$ cat config.mk
export PLATFORM = ihp-sg13g2
export DESIGN_NAME = ame_num_div
export DESIGN_NICKNAME = d
export VERILOG_FILES = /design/src/rtl/ame_pkg.sv /design/src/rtl/ame_div_step.sv /design/src/rtl/ame_num_div.sv
export SDC_FILE = /design/constraint.sdc
export NUM_CORES = 1
export LEC_CHECK = 0
export ABC_CLOCK_PERIOD_IN_PS = 5100
export BUFFER_PORTS_ARGS = -buffer_cell sg13g2_buf_4
export CORE_MARGIN = 25
export CORE_UTILIZATION = 45
export CTS_CLUSTER_DIAMETER = 30
export DETAILED_ROUTE_END_ITERATION = 10
export MAX_ROUTING_LAYER = Metal4
export SLEW_MARGIN = 20
export SYNTH_ARGS = -nofsm -noshare
export SYNTH_HDL_FRONTEND = slang
export SYNTH_SLANG_ARGS = --single-unit
$ cat constraint.sdc
create_clock -name clk_i -period 5.1 [get_ports clk_i]
set_input_delay 0.765 -clock clk_i [delete_from_list [all_inputs] [get_ports clk_i]]
set_output_delay 0.765 -clock clk_i [all_outputs]
set_load 0.005 [all_outputs]
$ cat src/rtl/ame_pkg.sv
// ame_pkg: shared FSM state type and saturation helper for the AME ratio divider.
package ame_pkg;
  typedef enum logic [2:0] {IDLE, SETUP_MD, ITER_MD, SETUP_LC, ITER_LC, FIN} ame_div_state_t;
  function automatic logic [63:0] ame_sat_mag(input int qb);
    return (64'd1 << (qb - 1)) - 64'd1;
  endfunction
endpackage

$ cat src/rtl/ame_div_step.sv
// ame_div_step: one combinational radix-2 restoring division iteration.
module ame_div_step #(
  parameter int DW = 64
) (
  input  logic [DW-1:0] rem_i,
  input  logic          bit_i,
  input  logic [DW-1:0] den_i,
  output logic [DW-1:0] rem_o,
  output logic          q_o
);
  logic [DW-1:0] t;
  // rem_i < den_i on entry, so the subtracted result always fits in DW bits
  assign t     = {rem_i[DW-2:0], bit_i};
  assign q_o   = rem_i[DW-1] | (t >= den_i);
  assign rem_o = q_o ? t - den_i : t;
endmodule

$ cat src/rtl/ame_num_div.sv
// ame_num_div: computes Q_MD=(M<<FRAC_BITS)/D and Q_LC=(L<<FRAC_BITS)/C with a shared restoring divider.
// Optional AME_DIV_ROUND_EN: round half away from zero instead of truncating.
module ame_num_div
  import ame_pkg::*;
#(
  parameter int COMP_DATA_BITS = 64,
  parameter int FRAC_BITS      = 16,
  parameter int QUOT_BITS      = 32
) (
  input  logic                              clk_i,
  input  logic                              rst_n_i,
  input  logic                              comp_init_i,
  output logic                              comp_busy_o,
  output logic                              comp_done_o,
  input  logic [$clog2(COMP_DATA_BITS)-1:0] comp_shift_i,
  input  logic [3:0][COMP_DATA_BITS-1:0]    comp_data_i,
  output logic [$clog2(COMP_DATA_BITS)-1:0] comp_shift_o,
  output logic [1:0][QUOT_BITS-1:0]         comp_quot_o,
  output logic [1:0]                        comp_sat_o,
  output logic [1:0]                        comp_dz_o
);
  localparam int DW = COMP_DATA_BITS;
  localparam int FB = FRAC_BITS;
  localparam int QB = QUOT_BITS;
  localparam int NW = DW + FB;
  localparam int SW = $clog2(DW);
  localparam int CW = $clog2(QB);
  localparam logic [QB-2:0] MAX_MAG = (QB-1)'(ame_sat_mag(QB));

  ame_div_state_t         state;
  logic [CW-1:0]          cnt;
  logic [3:0][DW-1:0]     op;
  logic [SW-1:0]          shift;
  logic [QB-2:0]          nlow;
  logic [DW-1:0]          dv;
  logic [DW-1:0]          rem;
  logic [QB-2:0]          q;
  logic                   sgn;
  logic [1:0][QB-2:0]     mag;
  logic [1:0]             rsgn;
  logic [1:0]             rsat;
  logic [1:0]             rdz;

  logic                   md;
  logic [DW-1:0]          num;
  logic [DW-1:0]          den;
  logic [DW-1:0]          anum;
  logic [DW-1:0]          aden;
  logic [NW-1:0]          nfull;
  logic [NW-1:0]          nh;
  logic                   dz;
  logic                   ovf;
  logic                   sgn_c;
  logic [DW-1:0]          rem_n;
  logic                   q_bit;
  logic [QB-2:0]          qn;
  logic [QB-2:0]          fmag;
  logic                   fsat;

  ame_div_step #(.DW(DW)) u_step (
    .rem_i (rem),
    .bit_i (nlow[QB-2]),
    .den_i (dv),
    .rem_o (rem_n),
    .q_o   (q_bit)
  );

  always_comb begin
    md    = state == SETUP_MD || state == ITER_MD;
    num   = md ? op[3] : op[1];
    den   = md ? op[2] : op[0];
    anum  = num[DW-1] ? -num : num;
    aden  = den[DW-1] ? -den : den;
    nfull = {anum, {FB{1'b0}}};
    nh    = nfull >> (QB - 1);
    dz    = den == '0;
    ovf   = nh >= NW'(aden);
    sgn_c = dz ? num[DW-1] : num[DW-1] ^ den[DW-1];
    qn    = {q[QB-3:0], q_bit};
`ifdef AME_DIV_ROUND_EN
    fsat  = ({rem_n, 1'b0} >= {1'b0, dv}) && qn == MAX_MAG;
    fmag  = ({rem_n, 1'b0} >= {1'b0, dv}) && qn != MAX_MAG ? qn + (QB-1)'(1) : qn;
`else
    fsat  = 1'b0;
    fmag  = qn;
`endif
  end

  always_ff @(posedge clk_i or negedge rst_n_i) begin
    if (!rst_n_i) begin
      state        <= IDLE;
      cnt          <= '0;
      op           <= '0;
      shift        <= '0;
      nlow         <= '0;
      dv           <= '0;
      rem          <= '0;
      q            <= '0;
      sgn          <= 1'b0;
      mag          <= '0;
      rsgn         <= '0;
      rsat         <= '0;
      rdz          <= '0;
      comp_busy_o  <= 1'b0;
      comp_done_o  <= 1'b0;
      comp_shift_o <= '0;
      comp_quot_o  <= '0;
      comp_sat_o   <= '0;
      comp_dz_o    <= '0;
    end else begin
      comp_done_o <= 1'b0;
      unique case (state)
        IDLE: begin
          if (comp_init_i) begin
            op          <= comp_data_i;
            shift       <= comp_shift_i;
            comp_busy_o <= 1'b1;
            state       <= SETUP_MD;
          end
        end
        SETUP_MD, SETUP_LC: begin
          dv   <= aden;
          sgn  <= sgn_c;
          nlow <= nfull[QB-2:0];
          rem  <= nh[DW-1:0];
          q    <= '0;
          cnt  <= '0;
          // zero divisor or a quotient too wide for QB bits: emit saturated result, skip iterating
          if (dz || ovf) begin
            mag[md]  <= MAX_MAG;
            rsgn[md] <= sgn_c;
            rsat[md] <= 1'b1;
            rdz[md]  <= dz;
            state    <= md ? SETUP_LC : FIN;
          end else begin
            state    <= md ? ITER_MD : ITER_LC;
          end
        end
        ITER_MD, ITER_LC: begin
          rem  <= rem_n;
          q    <= qn;
          nlow <= nlow << 1;
          cnt  <= cnt + CW'(1);
          if (cnt == CW'(QB - 2)) begin
            mag[md]  <= fmag;
            rsgn[md] <= sgn;
            rsat[md] <= fsat;
            rdz[md]  <= 1'b0;
            state    <= md ? SETUP_LC : FIN;
          end
        end
        FIN: begin
          for (int i = 0; i < 2; i++)
            comp_quot_o[i] <= rsgn[i] ? -{1'b0, mag[i]} : {1'b0, mag[i]};
          comp_sat_o   <= rsat;
          comp_dz_o    <= rdz;
          comp_shift_o <= shift;
          comp_done_o  <= 1'b1;
          comp_busy_o  <= 1'b0;
          state        <= IDLE;
        end
        default: state <= IDLE;
      endcase
    end
  end
endmodule

==> results.json, run 1 <==
{
  "yosys.area.top_type": "dfrbpq_1",
  "rsz0062_at_grt": "no",
  "seq_area_frac_synth_pct": 44.05,
  "postCtsHoldBufs": 0,
  "drv_cap": 0,
  "finalCritPeriodShare_pct": 92.78,
  "clockBufferDepth": 4,
  "yosys.area.top_type_share_pct": 44.05,
  "routed-wl-metal4_mm": 3.732,
  "drtIter0Drc": 1530,
  "yosys_most_used_dff": "dfrbpq_1",
  "grt_pass1_wl_mm": 215.4,
  "row_count": 100,
  "synthTopCellsByArea": "dfrbpq_1 44%, mux2_1 11%, o21ai_1 6.8%, xnor2_1 5.6%, nand2_1 4.1%",
  "cp_max_fo": 8,
  "wl_metal3_mm": 69.76,
  "synthesis.nets": 4370,
  "vias_per_cell": 6.287,
  "cp_slowest_cell": "nor3_2",
  "critPathKind": "reg2reg",
  "setup_tns_ns": 0,
  "clock_sinks": 588,
  "clk_pin_slew_ns": 0.02,
  "syn_area_sq_mm": 0.06540,
  "wl_metal2_mm": 66.79,
  "cpPeakStageDelay_ns": 0.32,
  "place_congestion": 0.6675,
  "cp.required_ns": 5.37,
  "via_count": 29620,
  "cp-end-kind": "register",
  "netlist_instances": 4105,
  "drc_errors": 0,
  "drv_fanout": 1,
  "slew_headroom_pct": 65.20,
  "antenna_cells": 0,
  "grt_antenna_before_repair": 0,
  "max_freq_ghz": 0.2113,
  "dr.pass1.iters": 5,
  "finClkSkew_ns": 0.01577,
  "die_area_sq_mm": 0.1859,
  "hold_viol": 0,
  "holdWs_ns": 0.2812,
  "grt_pass1_vias": 30980,
  "start_util_pct": 45.45,
  "place_hpwl_mm": 111.9,
  "highest_layer": "Metal4",
  "multi_input_area_sq_mm": 0.03169,
  "seq_area_sq_mm": 0.02881,
  "crit_path_start_kind": "register",
  "netlist_top_cells_count": "588 x dfrbpq_1, 489 x o21ai_1, 389 x mux2_1, 373 x nand2_1, 355 x buf_1",
  "overflow": 0,
  "clockRootBuffer": "buf_16",
  "layout-drive-gt1-share_pct": 13.95,
  "nets": 4870,
  "setup_viol": 0,
  "die_h_um": 431.2,
  "status": "finished with violations",
  "tritoncts": "built",
  "wl_per_cell_um": 29.78,
  "violations": "max-fanout violations",
  "hold_class": "reg2reg",
  "fill_cells": 7569,
  "areaGrowthSynthToFinish_pct": 22.51,
  "arrival_ns": 5.00,
  "cts_buffers": 212,
  "taps": 0,
  "slew_viol_final": 0,
  "fp.dieW_um": 431.2,
  "tightest_slew_ns": 0.8726,
  "post-route-min-period_ns": 4.732,
  "grt_usage_pct": 13.34,
  "grt_max_degree": 17,
  "ys_ff_latch": 588,
  "netlist-cell-type-count": 37,
  "ioPinCount": 341,
  "clk_latency_ns": 0.41,
  "design.core.area_sq_mm": 0.1439,
  "fin_util_pct": 55.68,
  "ant_nets": 0,
  "syn_area_per_cell_sq_um": 15.93,
  "ys_warn_count": 1,
  "crit_top_cell": "buf_1",
  "htreeDepth": 5,
  "drt-total-wl_mm": 140.3,
  "yosysMostFrequentCell": "dfrbpq_1",
  "port_buffers": 340
}
-- kinds of logic after synthesis --
kind of cell,share of synthesized area [%]
AO/OA/AOI/OAI,13.21
flip-flops,44.05
XOR/XNOR,7.503
multiplexers,10.79
buffers and inverters,7.517
AND/OR/NAND/NOR,16.92
-- placed cells by master, fill, tap and decap left out, types with 10 or more instances in the layout --
cell        n
dfrbpq_1  588
o21ai_1   489
mux2_1    389
nand2_1   373
buf_1     366
buf_4     343
nor2_1    276
xnor2_1   253
inv_1     226
buf_16    217
a21oi_1   172
a22oi_1   131
nand3_1   109
nor3_1     91
nand2b_1   86
xor2_1     85
nor2b_1    82
and2_1     57
a21o_1     54
nor4_1     47
nand4_1    41
a221oi_1   35
or2_1      33
inv_2      33
buf_8      19
and3_1     18
or3_1      15
and4_1     14
or4_1      13
buf_2      13
nand3b_1   11
inv_4      10
-- registers in the layout (all words and copies together) (netlist names), 15 cells and up --
signal       flops
comp_quot_o     64
dv              64
mag             62
nlow            15
op             256
q               30
rem             64
-- per-stage QoR --
step | setup slack (ns) | cell area, sq um | cells
after global placement | 0.2917 | 69180 | 4384
after detailed placement | 0.1371 | 69180 | 4384
final | 0.3681 | 80110 | 4711
after CTS | 0.08919 | 80040 | 4704
after global routing | 0.01011 | 80110 | 4711
after floorplan | 1.465 | 65400 | 4105
-- critical path, delay by kind of cell, from the launching register on --
family                 cells  cell delay, ns
AND/OR/NAND/NOR           14            2.51
buffers and inverters      6            0.99
XOR/XNOR                   3            0.53
AO/OA/AOI/OAI              4            0.36
flip-flops                 1            0.21
-- per-layer routing --
layer / vias to the layer above / track usage, %
Metal5: - / -
Metal2: 13550 / 21.30
Metal4: 0 / 0.2089
Metal1: 15530 / -
Metal3: 543 / 17.48
-- cell type report --
cell class	instances	area share [%]
inverter	185	1.257
multi-input combinational	2896	39.55
clock inverter	84	0.7134
timing repair buffer	722	9.677
clock buffer	236	12.85
sequential	588	35.96
-- final timing paths --
| path | from | end | slack (ns) | depth (start not counted) |
|---|---|---|---|---|
| max in group asynchronous | rst_n_i | comp_quot_o[38] | 3.13 | 7 |
| min in group asynchronous | rst_n_i | op[166] | 0.81 | 2 |
| worst min register to register | comp_quot_o[25] | comp_quot_o[25] | 0.28 | 2 |
| worst max-delay path | state[1] | mag[38] | 0.37 | 27 |
| worst min-delay path | comp_quot_o[25] | comp_quot_o[25] | 0.28 | 2 |
| worst max register to register | state[1] | mag[38] | 0.37 | 27 |
-- what timing repair did --
item / 4_1_cts / 5_1_grt
gates resized for setup: 0 / 1
setup buffers: 0 / 7
endpoints found under the setup margin: 0 / 49
endpoints found under the hold margin: 0 / 0
Power of run 1 is left out: the tool's default activity adds up to more than one toggle a clock period on the data nets, which glitch-free logic cannot reach.
==> run 2, diff against run 1 <==
PLACE_DENSITY_LB_ADDON = 0.2   (was not set)
==> run 2 against run 1 <==
Compared with the run above: the flow still finishes with violations (max-fanout violations); via count is 0.47% lower; global-route usage is 0.081 points higher; register-to-register slack improved by 0.04 ns; flip-flop and latch count stayed put.
==> results.json, run 2 (same netlist as run 1, synthesis figures left out) <==
{
  "fp.dieW_um": 431.2,
  "clockRootBuffer": "buf_16",
  "critPathKind": "reg2reg",
  "grt_max_degree": 17,
  "final_cell_mix": "588 x dfrbpq_1, 489 x o21ai_1, 389 x mux2_1",
  "clk_pin_slew_ns": 0.02,
  "cp_slowest_cell": "nor4_1",
  "clk_latency_ns": 0.41,
  "finClkSkew_ns": 0.01079,
  "ioPinCount": 341,
  "htreeDepth": 5,
  "tightest_slew_ns": 1.074,
  "crit_path_start_kind": "register",
  "slew_viol_final": 0,
  "start_util_pct": 45.45,
  "violations": "max-fanout violations",
  "final_common_cell": "dfrbpq_1",
  "crit_top_cell": "buf_1",
  "antenna_cells": 0,
  "dp.cells": 4398,
  "port_buffers": 340,
  "grt_antenna_before_repair": 0,
  "grt_usage_pct": 13.42,
  "hold_viol": 0,
  "drv_fanout": 1,
  "finalCritPeriodShare_pct": 92.04,
  "vias_per_cell": 6.240,
  "overflow": 0,
  "post-route-min-period_ns": 4.694,
  "clock_sinks": 588,
  "cp-end-kind": "register",
  "design.core.area_sq_mm": 0.1439,
  "setup_viol": 0,
  "nets": 4877,
  "slew_headroom_pct": 57.17,
  "rsz0062_at_grt": "no",
  "status": "finished with violations",
  "place_hpwl_mm": 113.3,
  "drt-total-wl_mm": 141.7,
  "grt_pass1_vias": 30810,
  "wl_per_cell_um": 29.99,
  "clockBufferDepth": 4,
  "drc_errors": 0,
  "place_congestion": 0.6580,
  "die_area_sq_mm": 0.1859,
  "largest_register_ffs": 256,
  "via_count": 29480,
  "final_cells": 4724,
  "regMostFlops": "op",
  "cpPeakStageDelay_ns": 0.25,
  "die_h_um": 431.2,
  "grt_pass1_wl_mm": 215.0,
  "max_freq_ghz": 0.2130,
  "tritoncts": "built",
  "cts_buffers": 209,
  "cp_max_fo": 8,
  "postCtsHoldBufs": 0,
  "hold_class": "reg2reg",
  "setup_tns_ns": 0,
  "drv_cap": 0,
  "ant_nets": 0,
  "cp.required_ns": 5.37,
  "taps": 0,
  "arrival_ns": 4.97,
  "ff2ff_setup_slack_ns": 0.41,
  "row_count": 100,
  "drtIter0Drc": 1477,
  "layout-drive-gt1-share_pct": 13.97,
  "dr.pass1.iters": 7,
  "areaGrowthSynthToFinish_pct": 22.78
}
-- run 2: cell count changes in the layout (fill, tap and decap cells not counted) --
cell / previous run / this run
inv_4: 10 / 11
buf_1: 366 / 375
nor4_2: 5 / 4
nor4_1: 47 / 48
buf_8: 19 / 37
buf_16: 217 / 212
buf_4: 343 / 341
inv_2: 33 / 25
-- run 2: repair_timing --
item | CTS | global route
hold endpoints to repair | 0 | 0
endpoints found under the setup margin | 0 | 36
setup buffers | 0 | 3
gates resized for setup | 0 | 0
-- run 2: per-stage QoR --
stage               cell area [sq um]  hold slack [ns]  setup slack (ns)  util [%]
floorplan                       65400           0.2663             1.465         -
global placement                69290           0.2744            0.2807     48.16
detailed placement              69290           0.2792            0.1945     48.16
CTS                             80240           0.2849            0.1891     55.77
global route                    80290           0.2965          0.009992     55.80
finish                          80290           0.2811            0.4061     55.80
-- run 2: layer usage --
metal | routed length (um) | global-route usage [%]
Metal2 | 67550 | 21.41
Metal3 | 70630 | 17.68
Metal5 | 0 | -
Metal4 | 3479 | 0.1123
-- run 2: final timing paths --
path / startpoint / to / cells past startpoint
setup / recovery: state[1] / mag[37] / 28
hold / removal: comp_quot_o[36] / comp_quot_o[36] / 2
setup reg to reg: state[1] / mag[37] / 28
hold reg to reg: comp_quot_o[36] / comp_quot_o[36] / 2
max in group asynchronous: rst_n_i / comp_shift_o[1] / 7
min in group asynchronous: rst_n_i / op[247] / 2
-- run 2: critical path, delay by kind of cell, from the launching register on --
family / cells / cell delay, ns
and+or+nand+nor: 14 / 2.11
AOI/OAI and AO/OA: 2 / 0.17
buffers and inverters: 9 / 1.57
DFF: 1 / 0.20
muxes: 2 / 0.38
xor gates and xnor gates: 1 / 0.13
-- run 2: layout make-up --
cell class / instances / area [sq um]
fillers: 7613 / 63590
inverters: 185 / 1007
multi-input cells: 2896 / 31680
repair buffers: 732 / 7860
clock buffers: 246 / 10420
clock inverters: 77 / 524.4
flip-flops and latches: 588 / 28810
Power of run 2 is left out for the same reason.
==> run 3, diff against run 2 <==
BUFFER_PORTS_ARGS = not set   (was -buffer_cell sg13g2_buf_4)
DONT_BUFFER_PORTS = 1   (was not set)
==> run 3 against run 2 <==
Compared with the run above: the flow still finishes with violations (max-fanout violations); clock skew up 0.0088 ns; flip-flop and latch count unchanged; critical path depth stayed put; global-route usage is 0.34 points lower; fmax fell by 0.95%; setup slack got worse by 0.045 ns; sequential share of layout area grew 2.3 points; count of clock-buffer cells in the layout is 6 higher; hold slack improved by 0.0023 ns; die area unchanged; cell count decreased by 7.5%; final area fell by 5.9%; critical path type unchanged; highest routed layer unchanged.
==> results.json, run 3 (same netlist as run 1, synthesis figures left out) <==
{
  "crit_path_start_kind": "register",
  "finalCritPeriodShare_pct": 92.92,
  "grt_max_degree": 193,
  "clockBufferDepth": 4,
  "clock_sinks": 588,
  "final_cell_mix": "588 x dfrbpq_1, 489 x o21ai_1, 389 x mux2_1",
  "via_count": 28340,
  "arrival_ns": 5.00,
  "drtIter0Drc": 1289,
  "reg2reg_to": "mag[48]",
  "min_path_cells": 2,
  "clk_latency_ns": 0.41,
  "ant_nets": 0,
  "ioPinCount": 341,
  "cp.required_ns": 5.36,
  "setup_viol": 0,
  "tightest_slew_ns": 0.6903,
  "worstHoldStart": "q[2]",
  "clockRootBuffer": "buf_16",
  "cts_buffers": 214,
  "grt_pass1_wl_mm": 208.3,
  "die_area_sq_mm": 0.1859,
  "nets": 4517,
  "r2r_start": "state[1]",
  "violations": "max-fanout violations",
  "place_congestion": 0.6567,
  "path_buf_inv": 7,
  "areaGrowthSynthToFinish_pct": 15.52,
  "design.core.area_sq_mm": 0.1439,
  "htreeDepth": 5,
  "fp.dieW_um": 431.2,
  "ff2ff_path_depth": 28,
  "taps": 0,
  "row_count": 100,
  "vias_per_cell": 6.488,
  "ff2ff_setup_slack_ns": 0.36,
  "finClkSkew_ns": 0.01954,
  "dr.pass1.iters": 5,
  "cp-end-kind": "register",
  "slew_viol_final": 0,
  "final_cells": 4368,
  "crit_top_cell": "buf_1",
  "postCtsHoldBufs": 0,
  "antenna_cells": 0,
  "place_hpwl_mm": 108.8,
  "overflow": 0,
  "crit_cells": 28,
  "port_buffers": 0,
  "die_h_um": 431.2,
  "layout-drive-gt1-share_pct": 7.692,
  "grt_usage_pct": 13.07,
  "regMostFlops": "op",
  "final_common_cell": "dfrbpq_1",
  "cp_max_fo": 8,
  "critPathKind": "reg2reg",
  "tritoncts": "built",
  "status": "finished with violations",
  "cpPeakStageDelay_ns": 0.25,
  "post-route-min-period_ns": 4.739,
  "max_freq_ghz": 0.2110,
  "hold_class": "reg2reg",
  "largest_register_ffs": 256,
  "whs_endpoint": "q[2]",
  "drv_fanout": 1,
  "grt_pass1_vias": 29490,
  "start_util_pct": 45.45,
  "drc_errors": 0,
  "dp.cells": 4018,
  "cp_slowest_cell": "or3_1",
  "clk_pin_slew_ns": 0.02,
  "hold_viol": 0,
  "slew_headroom_pct": 72.47,
  "drv_cap": 0,
  "grt_antenna_before_repair": 0,
  "drt-total-wl_mm": 138.2,
  "cpLargestDelayFamily": "simple AND/OR/NAND/NOR gates",
  "wl_per_cell_um": 31.65
}
[run 3: final cells by class]
type                       count  area (sq um)
fill                        7945         68340
clock buffer                 252         10760
multi-input combinational   2896         31680
inverter                     185          1009
timing repair buffer         367          2758
clock inverter                80         535.2
sequential                   588         28810
[run 3: layer usage]
layer	routed length [um]	vias up	GRT usage, %
Metal1	-	14850	-
Metal2	66190	13030	20.98
Metal3	69100	463	17.19
Metal4	2936	0	0.04718
Metal5	0	-	-
[run 3: worst max-delay path by stage]
stage | from | endpoint | slack (ns)
finish | state[1] | mag[48] | 0.36
global route | state[1] | mag[60] | -0.01
CTS | state[1] | mag[51] | 0.13
detailed placement | state[1] | mag[51] | 0.16
global placement | state[1] | mag[58] | 0.32
floorplan | state[0] | mag[31] | 1.47
[run 3: worst min-delay path, delay by kind of cell (launching register included)]
family,cells,cell delay (ns)
AND/OR/NAND/NOR,1,0.04
AO/OA/AOI/OAI,1,0.04
flip-flops,1,0.17
[run 3: what timing repair did]
item,4_1_cts,5_1_grt
endpoints found under the setup margin,0,67
setup buffers,0,18
gates resized for setup,0,4
[run 3: through the flow]
stage | setup slack, ns | instance area, sq um | hold slack, ns | setup TNS (ns) | utilization, %
3_5_place_dp | 0.1639 | 64060 | 0.2802 | 0 | 44.52
5_1_grt | -0.01197 | 75540 | 0.2990 | -0.02867 | 52.50
3_3_place_gp | 0.3228 | 64060 | 0.2745 | 0 | 44.52
6_report | 0.3612 | 75540 | 0.2834 | 0 | 52.50
2_1_floorplan | 1.465 | 65400 | 0.2663 | 0 | -
4_1_cts | 0.1318 | 75350 | 0.2854 | 0 | 52.37
Power of run 3 is left out for the same reason.
